`src/rtl/shifter_arbiter.sv`:
```
// Purpose : round-robin arbiter sharing one 8-bit barrel shifter between two requesters.
// Latency : 1 cycle from accept to res_valid; 1 op/cycle while res_ready=1.
// Backpr. : while a result is held and res_ready=0, both reqN_ready are 0.
//
// Ports:
//   clk, rst          clock, synchronous active-high reset
//   reqN_valid/ready  requester N handshake (N=0,1); ready is combinational
//   reqN_din          operand, reqN_shamt shift amount 0..7
//   reqN_lr           1=left, 0=right; reqN_al 1=arithmetic right shift
//   res_valid/ready   result handshake; res_dout result, res_id winning requester
//
// Build option: define SHIFTER_ARB_FIXED_PRIO_EN to make requester 0 always
// win a conflict (no round-robin priority flop). Default is round-robin.
module shifter_arbiter #(
  parameter int WIDTH   = 8,  // must be 8: shamt is 3 bits wide
  parameter int RR_INIT = 0
) (
  input  logic             clk,
  input  logic             rst,
  input  logic             req0_valid,
  output logic             req0_ready,
  input  logic [WIDTH-1:0] req0_din,
  input  logic [2:0]       req0_shamt,
  input  logic             req0_lr,
  input  logic             req0_al,
  input  logic             req1_valid,
  output logic             req1_ready,
  input  logic [WIDTH-1:0] req1_din,
  input  logic [2:0]       req1_shamt,
  input  logic             req1_lr,
  input  logic             req1_al,
  output logic             res_valid,
  input  logic             res_ready,
  output logic [WIDTH-1:0] res_dout,
  output logic             res_id
);

  typedef enum logic {IDLE = 1'b0, FULL = 1'b1} state_t;

  state_t state;
  logic   can_accept;
  logic   grant0;
  logic   grant1;
  logic   accept;

  // Selected operands (winner's) feeding the shared shifter
  logic [WIDTH-1:0] op_din;
  logic [2:0]       op_shamt;
  logic             op_lr;
  logic             op_al;

  // Barrel shifter stage outputs
  logic             fill;
  logic [WIDTH-1:0] s0;
  logic [WIDTH-1:0] s1;
  logic [WIDTH-1:0] s2;

`ifndef SHIFTER_ARB_FIXED_PRIO_EN
  logic prio;  // requester that wins when both are valid
`endif

  assign res_valid  = (state == FULL);

  // A held result that is consumed this cycle frees the register for a new one.
  assign can_accept = (state == IDLE) | (res_ready & res_valid);

`ifdef SHIFTER_ARB_FIXED_PRIO_EN
  assign grant1 = req1_valid & ~req0_valid;
`else
  assign grant1 = req1_valid & (~req0_valid | prio);
`endif
  assign grant0 = req0_valid & ~grant1;

  // Reset blocks every handshake in the cycle it is asserted.
  assign req0_ready = ~rst & can_accept & grant0;
  assign req1_ready = ~rst & can_accept & grant1;
  assign accept     = req0_ready | req1_ready;

  assign op_din   = grant1 ? req1_din   : req0_din;
  assign op_shamt = grant1 ? req1_shamt : req0_shamt;
  assign op_lr    = grant1 ? req1_lr    : req0_lr;
  assign op_al    = grant1 ? req1_al    : req0_al;

  // Sign fill only for arithmetic right shifts; al is ignored on left shifts.
  assign fill = ~op_lr & op_al & op_din[WIDTH-1];

  assign s0 = ~op_shamt[0] ? op_din :
              op_lr        ? {op_din[WIDTH-2:0], 1'b0} :
                             {fill, op_din[WIDTH-1:1]};
  assign s1 = ~op_shamt[1] ? s0 :
              op_lr        ? {s0[WIDTH-3:0], 2'b00} :
                             {{2{fill}}, s0[WIDTH-1:2]};
  assign s2 = ~op_shamt[2] ? s1 :
              op_lr        ? {s1[WIDTH-5:0], 4'b0000} :
                             {{4{fill}}, s1[WIDTH-1:4]};

  always_ff @(posedge clk) begin
    if (rst) begin
      state    <= IDLE;
      res_dout <= '0;
      res_id   <= 1'b0;
`ifndef SHIFTER_ARB_FIXED_PRIO_EN
      prio     <= (RR_INIT != 0);
`endif
    end else if (accept) begin
      // Also covers consume+accept in FULL: reload with no bubble.
      state    <= FULL;
      res_dout <= s2;
      res_id   <= grant1;
`ifndef SHIFTER_ARB_FIXED_PRIO_EN
      prio     <= ~grant1;
`endif
    end else if ((state == FULL) && res_ready) begin
      state <= IDLE;  // res_dout keeps its last value
    end
  end

endmodule

```
`config.mk`:
```
export PLATFORM = ihp-sg13g2
export DESIGN_NAME = shifter_arbiter
export DESIGN_NICKNAME = d
export VERILOG_FILES = /design/src/rtl/shifter_arbiter.sv
export SDC_FILE = /design/constraint.sdc
export NUM_CORES = 1
export LEC_CHECK = 0
export ABC_CLOCK_PERIOD_IN_PS = 1300
export BUFFER_PORTS_ARGS = -buffer_cell sg13g2_buf_1
export CAP_MARGIN = 0
export CORE_ASPECT_RATIO = 0.8
export CORE_MARGIN = 18
export CORE_UTILIZATION = 34
export CTS_CLUSTER_SIZE = 5
export DETAILED_ROUTE_END_ITERATION = 8
export GPL_TIMING_DRIVEN = 0
export PLACE_DENSITY = 0.54
export SKIP_LAST_GASP = 1
export SYNTH_ARGS = -nofsm -noshare
export SYNTH_HDL_FRONTEND = slang
export SYNTH_SLANG_ARGS = --single-unit
```
`constraint.sdc`:
```
create_clock -name clk -period 1.3 [get_ports clk]
set_clock_uncertainty 0.15 [all_clocks]
set_input_delay 0.065 -clock clk [delete_from_list [all_inputs] [get_ports clk]]
set_output_delay 0.065 -clock clk [all_outputs]
set_load 0.02 [all_outputs]
```
**Yosys cells after proc, flatten, opt, wreduce, memory -nomap -nowiden**

Index checks and enable logic that the tools add are counted.

- Multiplexer cells: 12
- Bitwise gates (word level): 16
- Reduce and logical (&&, ||, !) cells: 2

Operators with widths:

| operator | number |
|---|---|
| 8-bit 2-to-1 mux | 7 |
| 1-bit AND | 8 |
| 1-bit inverter | 5 |
| 1-bit 2-to-1 mux | 4 |
| 3-bit 2-to-1 mux | 1 |
| 1-bit OR | 3 |
| 2-bit nonzero test | 1 |
| 1-bit logical AND | 1 |

- Input bits: 31
- Bits in registers: 11
- Output and inout port bits: 12
- Logic and storage cells: 34

**Depth between registers and ports, before layout**

Gate-level depths: netlist of the first run.

- Word-level depth: 13
- Depth in mapped cells: 8
- Mapped depth without buffers: 6

**Worst setup path after synthesis of the first run**

OpenSTA, ideal clock, no wires.

- Kind: register -> register
- From: register prio
- To: register res_dout[0]
- Data required time: 1012 ps
- Data arrival time: 960 ps
- Cell stages (with the launch flop): 7
- Period minus slack after synthesis: 1248 ps
- Setup time: 138 ps
- Setup slack: 52 ps
- Path buffers: 0
- Cells stage by stage: dfrbpq_1 -> nand2b_2 -> nand3_1 -> a221oi_1 -> nor2b_1 -> nor3_1 -> a221oi_1

- Cells in the longest elaborated chain, start to end: 9
- Elaborated cells between the ends (all ways): 16
- Classes of those cells: 9 x mux; 7 x bitwise

Ends and longest elaborated chain:

| element | line | RTL |
|---|---|---|
| start, declared | 59 | `logic prio;` |
| start signal, assigned | 103 | `prio <= (RR_INIT != 0);` |
| start signal, assigned | 111 | `prio <= ~grant1;` |
| 1-bit OR * | 70 | `assign grant1 = req1_valid & (~req0_valid \| prio);` |
| 1-bit AND * | 70 |  |
| 8-bit 2-to-1 mux or 1-bit 2-to-1 mux (tied branches) | 79, 81 |  |
| 8-bit 2-to-1 mux | 88 | `op_lr ? {op_din[WIDTH-2:0], 1'b0} :` |
| 8-bit 2-to-1 mux | 87 | `assign s0 = ~op_shamt[0] ? op_din :` |
| 8-bit 2-to-1 mux | 91 | `op_lr ? {s0[WIDTH-3:0], 2'b00} :` |
| 8-bit 2-to-1 mux | 90 | `assign s1 = ~op_shamt[1] ? s0 :` |
| 8-bit 2-to-1 mux | 94 | `op_lr ? {s1[WIDTH-5:0], 4'b0000} :` |
| 8-bit 2-to-1 mux | 93 | `assign s2 = ~op_shamt[2] ? s1 :` |
| end signal, assigned | 100 | `res_dout <= '0;` |
| end signal, assigned | 108 | `res_dout <= s2;` |
| end, declared | 34 | `output logic [WIDTH-1:0] res_dout,` |

Mark *: on every way between the ends. The rest lies on a longest branch, timed or not.
A chain may end at the register's enable or synchronous reset.

**Final worst setup path of the first run**

- From: register prio
- To: register res_dout[2]

- Cells in the longest elaborated chain, start to end: 10
- Elaborated cells between the ends (all ways): 20
- Classes of those cells: 10 x mux; 10 x bitwise

Ends and longest elaborated chain:

| element | line | RTL |
|---|---|---|
| 1-bit OR * | 70 |  |
| 1-bit AND * | 70 |  |
| 1-bit 2-to-1 mux | 81 | `assign op_lr = grant1 ? req1_lr : req0_lr;` |
| 1-bit inverter | 85 | `assign fill = ~op_lr & op_al & op_din[WIDTH-1];` |
| 1-bit AND (2 in series) | 85 |  |
| 8-bit 2-to-1 mux | 91 |  |
| 8-bit 2-to-1 mux | 90 |  |
| 8-bit 2-to-1 mux | 94 |  |
| 8-bit 2-to-1 mux | 93 |  |

Marks and branches as above.

==> results.cfg, run 1 <==
[run_status]
status = finished with violations
violations = setup timing

[clock_tree]
cts_tree = done
root_buffer = buf_4
cts_made_buffers = 3
clk_latency_ns = 0.17
cts.sinks = 11
htreeDepth = 1
clk_pin_slew_worst_paths_ns = 0.04
clock_path_buffers = 2

[global_route]
grt_usage = 0.0625
overflow = 0
grt_use_metal3 = 0.114
grt_max_degree = 9
antenna_found_initial = 0
grt_first_pass_wirelength_mm = 11.0
grtUsagemetal2 = 0.139
grt_pass1_vias = 1865
grt.busiest_layer = Metal2
metal4_usage = 0

[floorplanning]
die-width_um = 135
dieArea_um2 = 15500
rows = 20
chipHeight_um = 115
tap_cells = 0
initial_utilization = 0.358
io_pins = 43
core_um2 = 7440

[layout]
fillCellCount = 481
final_util = 0.474
syn2layout_area_growth_pct = 32.4
drive_gt1_frac = 0.144
insertedDiodeCount = 0
nets = 323

[timing]
drv_fanout = 0
setup_ws_ns = -0.183
drv_slew = 0
finalHoldViolations = 0
setup_viol = 8
fin_crit_ns = 1.48
holdWs_ns = 0.0102
fin_setup_tns_ns = -1.04
relSlewSlack = 0.911
worst_pin_slew_ns = 0.223
grt_setup_unrepaired = true
max_freq_mhz = 674
post-route-period-util = 1.14

[critical_path]
start_kind = flop
crit_path_end_kind = flop
cp_max_fo = 6
worstPathCellList = nand2b_2, buf_8, buf_16, buf_8, a221oi_1, o21ai_1, buf_1, a21oi_2, a21oi_1
cp.arrival_ns = 1.38
crit_required_ns = 1.20
path_class = reg -> reg
crit_slowest_cell = a221oi_1
crit_top_cell = buf_8
cpPeakStageDelay_ns = 0.22

[synthesis]
synth_most_common_cell = mux2_1
synth_area_um2 = 2660
post_synth.cell_area_avg_um2 = 13.4
netlist_instances = 198
yosys.area.top_type = dfrbpq_1
ys_ff_latch = 11
netlist_top_cells_count = mux2_1 (23), a21oi_1 (21), o21ai_1 (18), a221oi_1 (14), nand2_1 (13)
synth.top_cells.by_area = dfrbpq_1 (20%), mux2_1 (16%), a221oi_1 (7.6%)
yosysWarningCount = 1
ys.flop_type = dfrbpq_1
yosysTopAreaCellShare = 0.202
ys_seq_area_frac = 0.202
yosysUniqueCellTypes = 36

[route]
vias = 1755
vias_per_cell = 6.03
drc_errors = 0
routedWlPerCell_um = 24.2
drt_iter0_drc = 84
wirelength_mm = 7.03
antenna_left = 0
firstDrtPassIters = 4

[place]
dp_hpwl_mm = 5.59
io_buffers = 39
place.gp.congestion = 0.503
dp_slack_ns = -0.388

[worst_hold_path]
min_path_type = in -> reg

[pwr]
p_per_area_nw_per_um2 = 327
ir_worst_vdd_mv = 2.66
leakagePower_nw = 260

[run]
cap_violations = 0
worst max-delay path: cells and delay by family (launching register included):
kind | cells | cell delay [ns]
DFF | 1 | 0.19
and+or+nand+nor | 1 | 0.15
buffers and inverters | 4 | 0.36
AOI/OAI and AO/OA | 4 | 0.51
registers in the layout, summed over array words and instances (netlist names):
signal     cells
prio           1
res_valid      1
res_dout       8
res_id         1
final timing paths:
kind         slack, ns           to   startpoint  cells past startpoint
max              -0.18  res_dout[2]         prio                      9
min               0.01         prio   req0_valid                      3
min reg2reg       0.14  res_dout[5]  res_dout[5]                      2
max reg2reg      -0.18  res_dout[2]         prio                      9
through the flow:
| stage | cell area, µm² | instances | power (mW) |
|---|---|---|---|
| floorplan | 2730 | 208 | 0.799 |
| global placement | 3020 | 247 | 0.915 |
| detailed placement | 3090 | 257 | 0.920 |
| CTS | 3460 | 286 | 1.14 |
| global route | 3520 | 291 | 1.22 |
| finish | 3520 | 291 | 1.15 |
cells by family (layout without fill, tap and decap cells):
family                 count (synthesis)  count (layout)  share of synthesized area
and+or+nand+nor                       75              75                      0.260
buffers and inverters                 22             105                     0.0961
DFF                                   11              11                      0.202
muxes                                 26              26                      0.186
AOI/OAI and AO/OA                     63              63                      0.253
other                                  1              11                    0.00273
layer usage:
metal / vias up / routed length, µm
Metal3: 55 / 3540
Metal2: 782 / 3270
Metal4: 0 / 229
Metal1: 918 / -
Metal5: - / 0
placed cells by master, fill, tap and decap left out, types with 2 or more instances in the layout:
cell	netlist	routed
buf_1	2	69
mux2_1	23	23
a21oi_1	21	19
o21ai_1	18	18
a221oi_1	14	14
nand2_1	13	13
tiehi	1	11
nand3_1	10	10
dfrbpq_1	11	10
buf_2	5	9
nor2_1	8	8
inv_1	6	7
nand2b_1	7	7
nor2b_1	7	7
buf_8	4	7
a22oi_1	6	6
buf_4	2	6
and2_1	8	5
nor3_1	5	4
and3_1	4	4
a21o_1	4	3
and2_2	0	3
nand4_1	3	3
dlygate4sd3_1	0	3
nand2b_2	2	2
a21oi_2	0	2
mux2_2	2	2
area by class of cell:
type | instances | area, µm² | share of cell area
clock buffer | 3 | 43.5 | 0.0124
clock inverter | 1 | 5.44 | 0.00154
tie | 11 | 79.8 | 0.0227
inverter | 8 | 58.1 | 0.0165
multi-input combinational | 164 | 1900 | 0.538
sequential | 11 | 541 | 0.153
buffer | 13 | 183 | 0.0520
timing repair buffer | 80 | 717 | 0.203
where the power goes:
part	total, mW	internal (mW)	switching [mW]
clock	0.160	0.0871	0.0725
sequential	0.510	0.499	0.0105
combinational	0.484	0.235	0.249
what timing repair did:
action | CTS | global route
pin swaps | 18 | 9
gates resized for setup | 20 | 6
setup buffers | 23 | 6
hold buffers | 3 | 0
hold endpoints to repair | 3 | 0
gates cloned | 0 | 0
endpoints found under the setup margin | 9 | 8
(Power assumes the default switching activity.)
==> inputs of run 2 (changes only) <==
Settings changed: ABC_AREA from default to 1, PLACE_DENSITY 0.54 to 0.56.
==> run 2 against run 1 <==
The run still ends with setup timing unresolved. First-iteration DRC count unchanged. Via count down 15%. Fmax down 5.5%. Synthesized cell count down 4.0%. Cell count down 3.1%.
==> results.cfg, run 2 <==
[critical_path]
cpPeakStageDelay_ns = 0.20
cp.arrival_ns = 1.47
path_class = reg -> reg
worstPathCellList = inv_4, nand2_2, nand2_2, buf_8, buf_8, buf_8, nand2_1, nand2_1, nand2_1, nand3_1, nand3_1, nand3_1, nand2_1, nand2_2, nor2b_2, nor2_2
crit_slowest_cell = dfrbpq_2
crit_family = simple AND/OR/NAND/NOR gates
reg2reg_from = prio
start_kind = flop
cp_max_fo = 8
startpoint = prio
crit_path_end_kind = flop
crit_top_cell = nand2_1
crit_required_ns = 1.20
cp.buffers_inverters = 4

[global_route]
grt_pass1_vias = 1548
grt.busiest_layer = Metal2
grt_max_degree = 9
metal4_usage = 0
grt_first_pass_wirelength_mm = 9.12
grtUsagemetal2 = 0.152
antenna_found_initial = 0
grt_usage = 0.0606
overflow = 0
grt_use_metal3 = 0.0986

[timing]
finalHoldViolations = 0
post-route-period-util = 1.21
drv_fanout = 0
max_freq_mhz = 637
relSlewSlack = 0.934
fin_crit_ns = 1.57
setup_viol = 8
worst_pin_slew_ns = 0.167
drv_slew = 0
fin_setup_tns_ns = -1.83
grt_setup_unrepaired = true
setup_ws_ns = -0.269

[route]
wirelength_mm = 5.60
routedWlPerCell_um = 19.9
antenna_left = 0
vias = 1495
firstDrtPassIters = 4
vias_per_cell = 5.30
drc_errors = 0
drt_iter0_drc = 84

[pwr]
ir_worst_vdd_mv = 2.16
p_per_area_nw_per_um2 = 360
power_mw = 1.12
leakagePower_nw = 188

[floorplanning]
core_um2 = 5880
rows = 18
chipHeight_um = 105
tap_cells = 0
die-width_um = 123
io_pins = 43
initial_utilization = 0.349
dieArea_um2 = 13000

[layout]
layout_common_cells = buf_1 (65), nand2_1 (46), nand3_1 (39)
regMostFlops = res_dout
syn2layout_area_growth_pct = 52.2
fillCellCount = 373
instances_no_fill = 282
final_common_cell = buf_1
drive_gt1_frac = 0.209
insertedDiodeCount = 0
largest_reg_flops = 8
nets = 314
final_util = 0.531

[place]
place.gp.congestion = 0.517
dp_cells = 252
dp_hpwl_mm = 4.19
io_buffers = 42

[run_status]
violations = setup timing
status = finished with violations

[synthesis]
ys_seq_area_frac = 0.263
ys.flop_type = dfrbpq_1
netlist_instances = 190
netlist_top_cells_count = nand2_1 (60), nand3_1 (39), a21oi_1 (15), nand2b_1 (12), o21ai_1 (12)
synth.top_cells.by_area = dfrbpq_1 (26%), nand2_1 (21%), nand3_1 (17%)
post_synth.cell_area_avg_um2 = 10.8
synth_area_um2 = 2050
ys_ff_latch = 11
yosys.area.top_type = dfrbpq_1
synth_most_common_cell = nand2_1
yosysWarningCount = 1
yosysUniqueCellTypes = 22
yosysTopAreaCellShare = 0.263

[clock_tree]
cts_tree = done
cts_made_buffers = 3
clk_pin_slew_worst_paths_ns = 0.04
clk_latency_ns = 0.17
cts.sinks = 11
root_buffer = buf_4
htreeDepth = 1
clock_path_buffers = 2

[worst_hold_path]
hp-start = rst
min_path_type = in -> reg

[run]
cap_violations = 0
==> run 2: cells by family (layout without fill, tap and decap cells) <==
logic type      after synthesis  count (layout)  synth area share
flops                        11              11             0.263
buf+inv                      18             100            0.0735
other cells                   1              11           0.00354
simple gates                132             132             0.534
compound gates               28              28             0.127
==> run 2: layout make-up <==
type                            count  area (µm²)  share of cell area
Multi-Input combinational cell    160        1460               0.469
Timing Repair Buffer               78         784               0.251
Sequential cell                    11         541               0.173
Buffer                              8         129              0.0413
Tie cell                           11        79.8              0.0256
Inverter                           10        74.4              0.0238
Clock buffer                        3        43.5              0.0140
Clock inverter                      1        5.44             0.00174
==> run 2: final timing paths <==
path | to | slack (ns) | depth (start not counted)
max | res_dout[3] | -0.27 | 16
min | res_dout[6] | 0.06 | 4
max reg2reg | res_dout[3] | -0.27 | 16
min reg2reg | res_dout[5] | 0.15 | 2
==> run 2: routing by layer <==
metal	wire, µm	vias to the layer above
Metal1	-	813
Metal2	2910	642
Metal3	2560	40
Metal4	134	0
Metal5	0	-
==> run 2: stage by stage <==
stage | hold slack, ns | area (µm²) | worst slack [ns]
final | 0.0645 | 3120 | -0.269
after global routing | 0.0921 | 3120 | -0.410
after detailed placement | 0.0992 | 2510 | -0.641
after global placement | 0.103 | 2440 | -0.292
after floorplan | -0.0323 | 2140 | -0.0835
after CTS | 0.0574 | 3040 | -0.211
==> run 2: timing repair <==
item	CTS	global route
setup endpoints to repair	10	9
pin swaps	28	21
gates resized for setup	53	11
hold buffers	2	0
hold endpoints to repair	4	0
setup buffers	19	6
==> run 2: power breakdown <==
group	switching (mW)	total [mW]	internal [mW]
Combinational	0.248	0.465	0.217
Sequential	0.00833	0.503	0.494
Clock	0.0682	0.155	0.0870
==> run 2: worst register-to-register path, stage delays in order, from the launching register on <==
cell      delay (ns)
dfrbpq_2        0.20
inv_4           0.03
nand2_2         0.05
nand2_2         0.08
buf_8           0.10
buf_8           0.08
buf_8           0.08
nand2_1         0.04
nand2_1         0.07
nand2_1         0.06
nand3_1         0.15
nand3_1         0.09
nand3_1         0.10
nand2_1         0.06
nand2_2         0.05
nor2b_2         0.06
nor2_2          0.03
==> inputs of run 3 (changes only) <==
--- a/config.mk
+++ b/config.mk
@@ -18,3 +18,5 @@
 export PLACE_DENSITY = 0.56
+export RECOVER_POWER = 50
 export SKIP_LAST_GASP = 1
+export SLEW_MARGIN = 10
 export SYNTH_ARGS = -nofsm -noshare
--- a/constraint.sdc
+++ b/constraint.sdc
@@ -4,2 +4,2 @@
 set_output_delay 0.065 -clock clk [all_outputs]
-set_load 0.02 [all_outputs]
+set_load 0.005 [all_outputs]
==> run 3 against run 2 <==
The run still ends with setup timing unresolved. Hold slack gained 0.015 ns. Sequential power is essentially flat. Combinational power shrank 7.1%. Cell area shrank 1.9%. Core utilization shrank 1.0 points. Sequential share of layout area grew 0.34 points. Non-clock buffer count shrank 2. Cell count shrank 0.71%. Via count shrank 1.1%. Critical endpoint is now res_dout[6].
==> results.cfg, run 3 (same netlist as run 2, synthesis figures left out) <==
[global_route]
overflow = 0
grt_first_pass_wirelength_mm = 9.04
antenna_found_initial = 0
grt_max_degree = 9
grt_pass1_vias = 1543
grt_usage = 0.0614

[route]
routedWlPerCell_um = 19.8
firstDrtPassIters = 4
vias_per_cell = 5.28
drt_iter0_drc = 141
drc_errors = 0
vias = 1478
wirelength_mm = 5.55
antenna_left = 0

[timing]
worst_pin_slew_ns = 0.181
setup_ws_ns = -0.226
finalHoldViolations = 0
fin_setup_tns_ns = -1.58
grt_setup_unrepaired = true
max_freq_mhz = 655
drv_fanout = 0
fin_crit_ns = 1.53
setup_viol = 8
post-route-period-util = 1.17
holdWs_ns = 0.0790
drv_slew = 0
relSlewSlack = 0.928

[floorplanning]
chipHeight_um = 105
die-width_um = 123
core_um2 = 5880
io_pins = 43
rows = 18
initial_utilization = 0.349
dieArea_um2 = 13000
tap_cells = 0

[layout]
syn2layout_area_growth_pct = 49.3
insertedDiodeCount = 0
final_common_cell = buf_1
stdcell_area_um2 = 3060
regMostFlops = res_dout
layout_common_cells = buf_1 (64), nand2_1 (44), nand3_1 (39)
drive_gt1_frac = 0.193
nets = 312
largest_reg_flops = 8
instances_no_fill = 280

[place]
place.gp.congestion = 0.509
dp_cells = 252
dp_hpwl_mm = 4.21
io_buffers = 42
postPlaceCellArea_um2 = 2510
dp_slack_ns = -0.651

[clock_tree]
clk_pin_slew_worst_paths_ns = 0.04
htreeDepth = 1
cts.sinks = 11
clock_path_buffers = 2
clk_latency_ns = 0.17
cts_made_buffers = 3
cts_tree = done
root_buffer = buf_4

[critical_path]
cp.arrival_ns = 1.43
reg2reg_from = prio
crit_end = res_dout[6]
path_class = reg -> reg
crit_path_end_kind = flop
r2r_end = res_dout[6]
start_kind = flop
regToRegSetupSlack_ns = -0.23
cp_max_fo = 7
crit_required_ns = 1.21
r2r_cells = 14
startpoint = prio

[pwr]
p_per_area_nw_per_um2 = 358
ir_worst_vdd_mv = 6.45
leakagePower_nw = 189

[run]
cap_violations = 0

[worst_hold_path]
min_path_type = in -> reg
hp-start = req0_valid

[run_status]
status = finished with violations
violations = setup timing
## run 3: per-stage QoR
step | util | total power [mW]
after floorplan | - | 0.723
after global placement | 0.415 | 0.814
after detailed placement | 0.427 | 0.824
after CTS | 0.509 | 1.08
after global routing | 0.521 | 1.17
final | 0.521 | 1.10
## run 3: critical path, cell delays in order, from the launching register on
cell and delay, ns:
dfrbpq_2 0.20, inv_4 0.03, nand2_2 0.04, nand2_2 0.07, buf_8 0.10, buf_1 0.08, nand2_1 0.04, nand2_1 0.10
nand2_1 0.06, nand3_1 0.15, buf_1 0.10, nand3_1 0.05, nand4_1 0.12, nand2_1 0.06, a21oi_1 0.06
## run 3: power by group
group | switching (mW) | internal [mW] | total, mW
clock network | 0.0745 | 0.0871 | 0.162
logic | 0.225 | 0.207 | 0.432
registers | 0.00845 | 0.494 | 0.503
total | 0.308 | 0.788 | 1.10
## run 3: layout make-up
type,count,area (µm²)
inverters,10,72.6
flip-flops and latches,11,541
fillers,393,2820
repair buffers,77,764
multi-input cells,160,1450
clock inverters,1,5.44
tie cells,11,79.8
plain buffers,7,105
clock buffers,3,43.5
## run 3: timing repair
item / 4_1_cts / 5_1_grt
endpoints found under the hold margin: 4 / 0
setup endpoints to repair: 10 / 9
hold buffers: 2 / 0
resized for setup: 45 / 15
pin swaps: 29 / 16
setup buffers: 20 / 3
## run 3: metal layers
layer | share of wire | vias up | routed length [µm] | global-route usage
Metal4 | 0.023 | 0 | 130 | 0
Metal2 | 0.53 | 628 | 2930 | 0.158
Metal1 | - | 812 | - | -
Metal5 | 0 | - | 0 | 0
Metal3 | 0.45 | 38 | 2490 | 0.0973
## run 3: worst min-delay path by stage
stage	end	slack (ns)	depth (start not counted)
4_1_cts	res_dout[4]	0.06	4
6_report	prio	0.08	4
3_5_place_dp	res_valid	0.10	2
3_3_place_gp	res_id	0.11	2
2_1_floorplan	res_dout[5]	-0.03	1
5_1_grt	prio	0.1	4
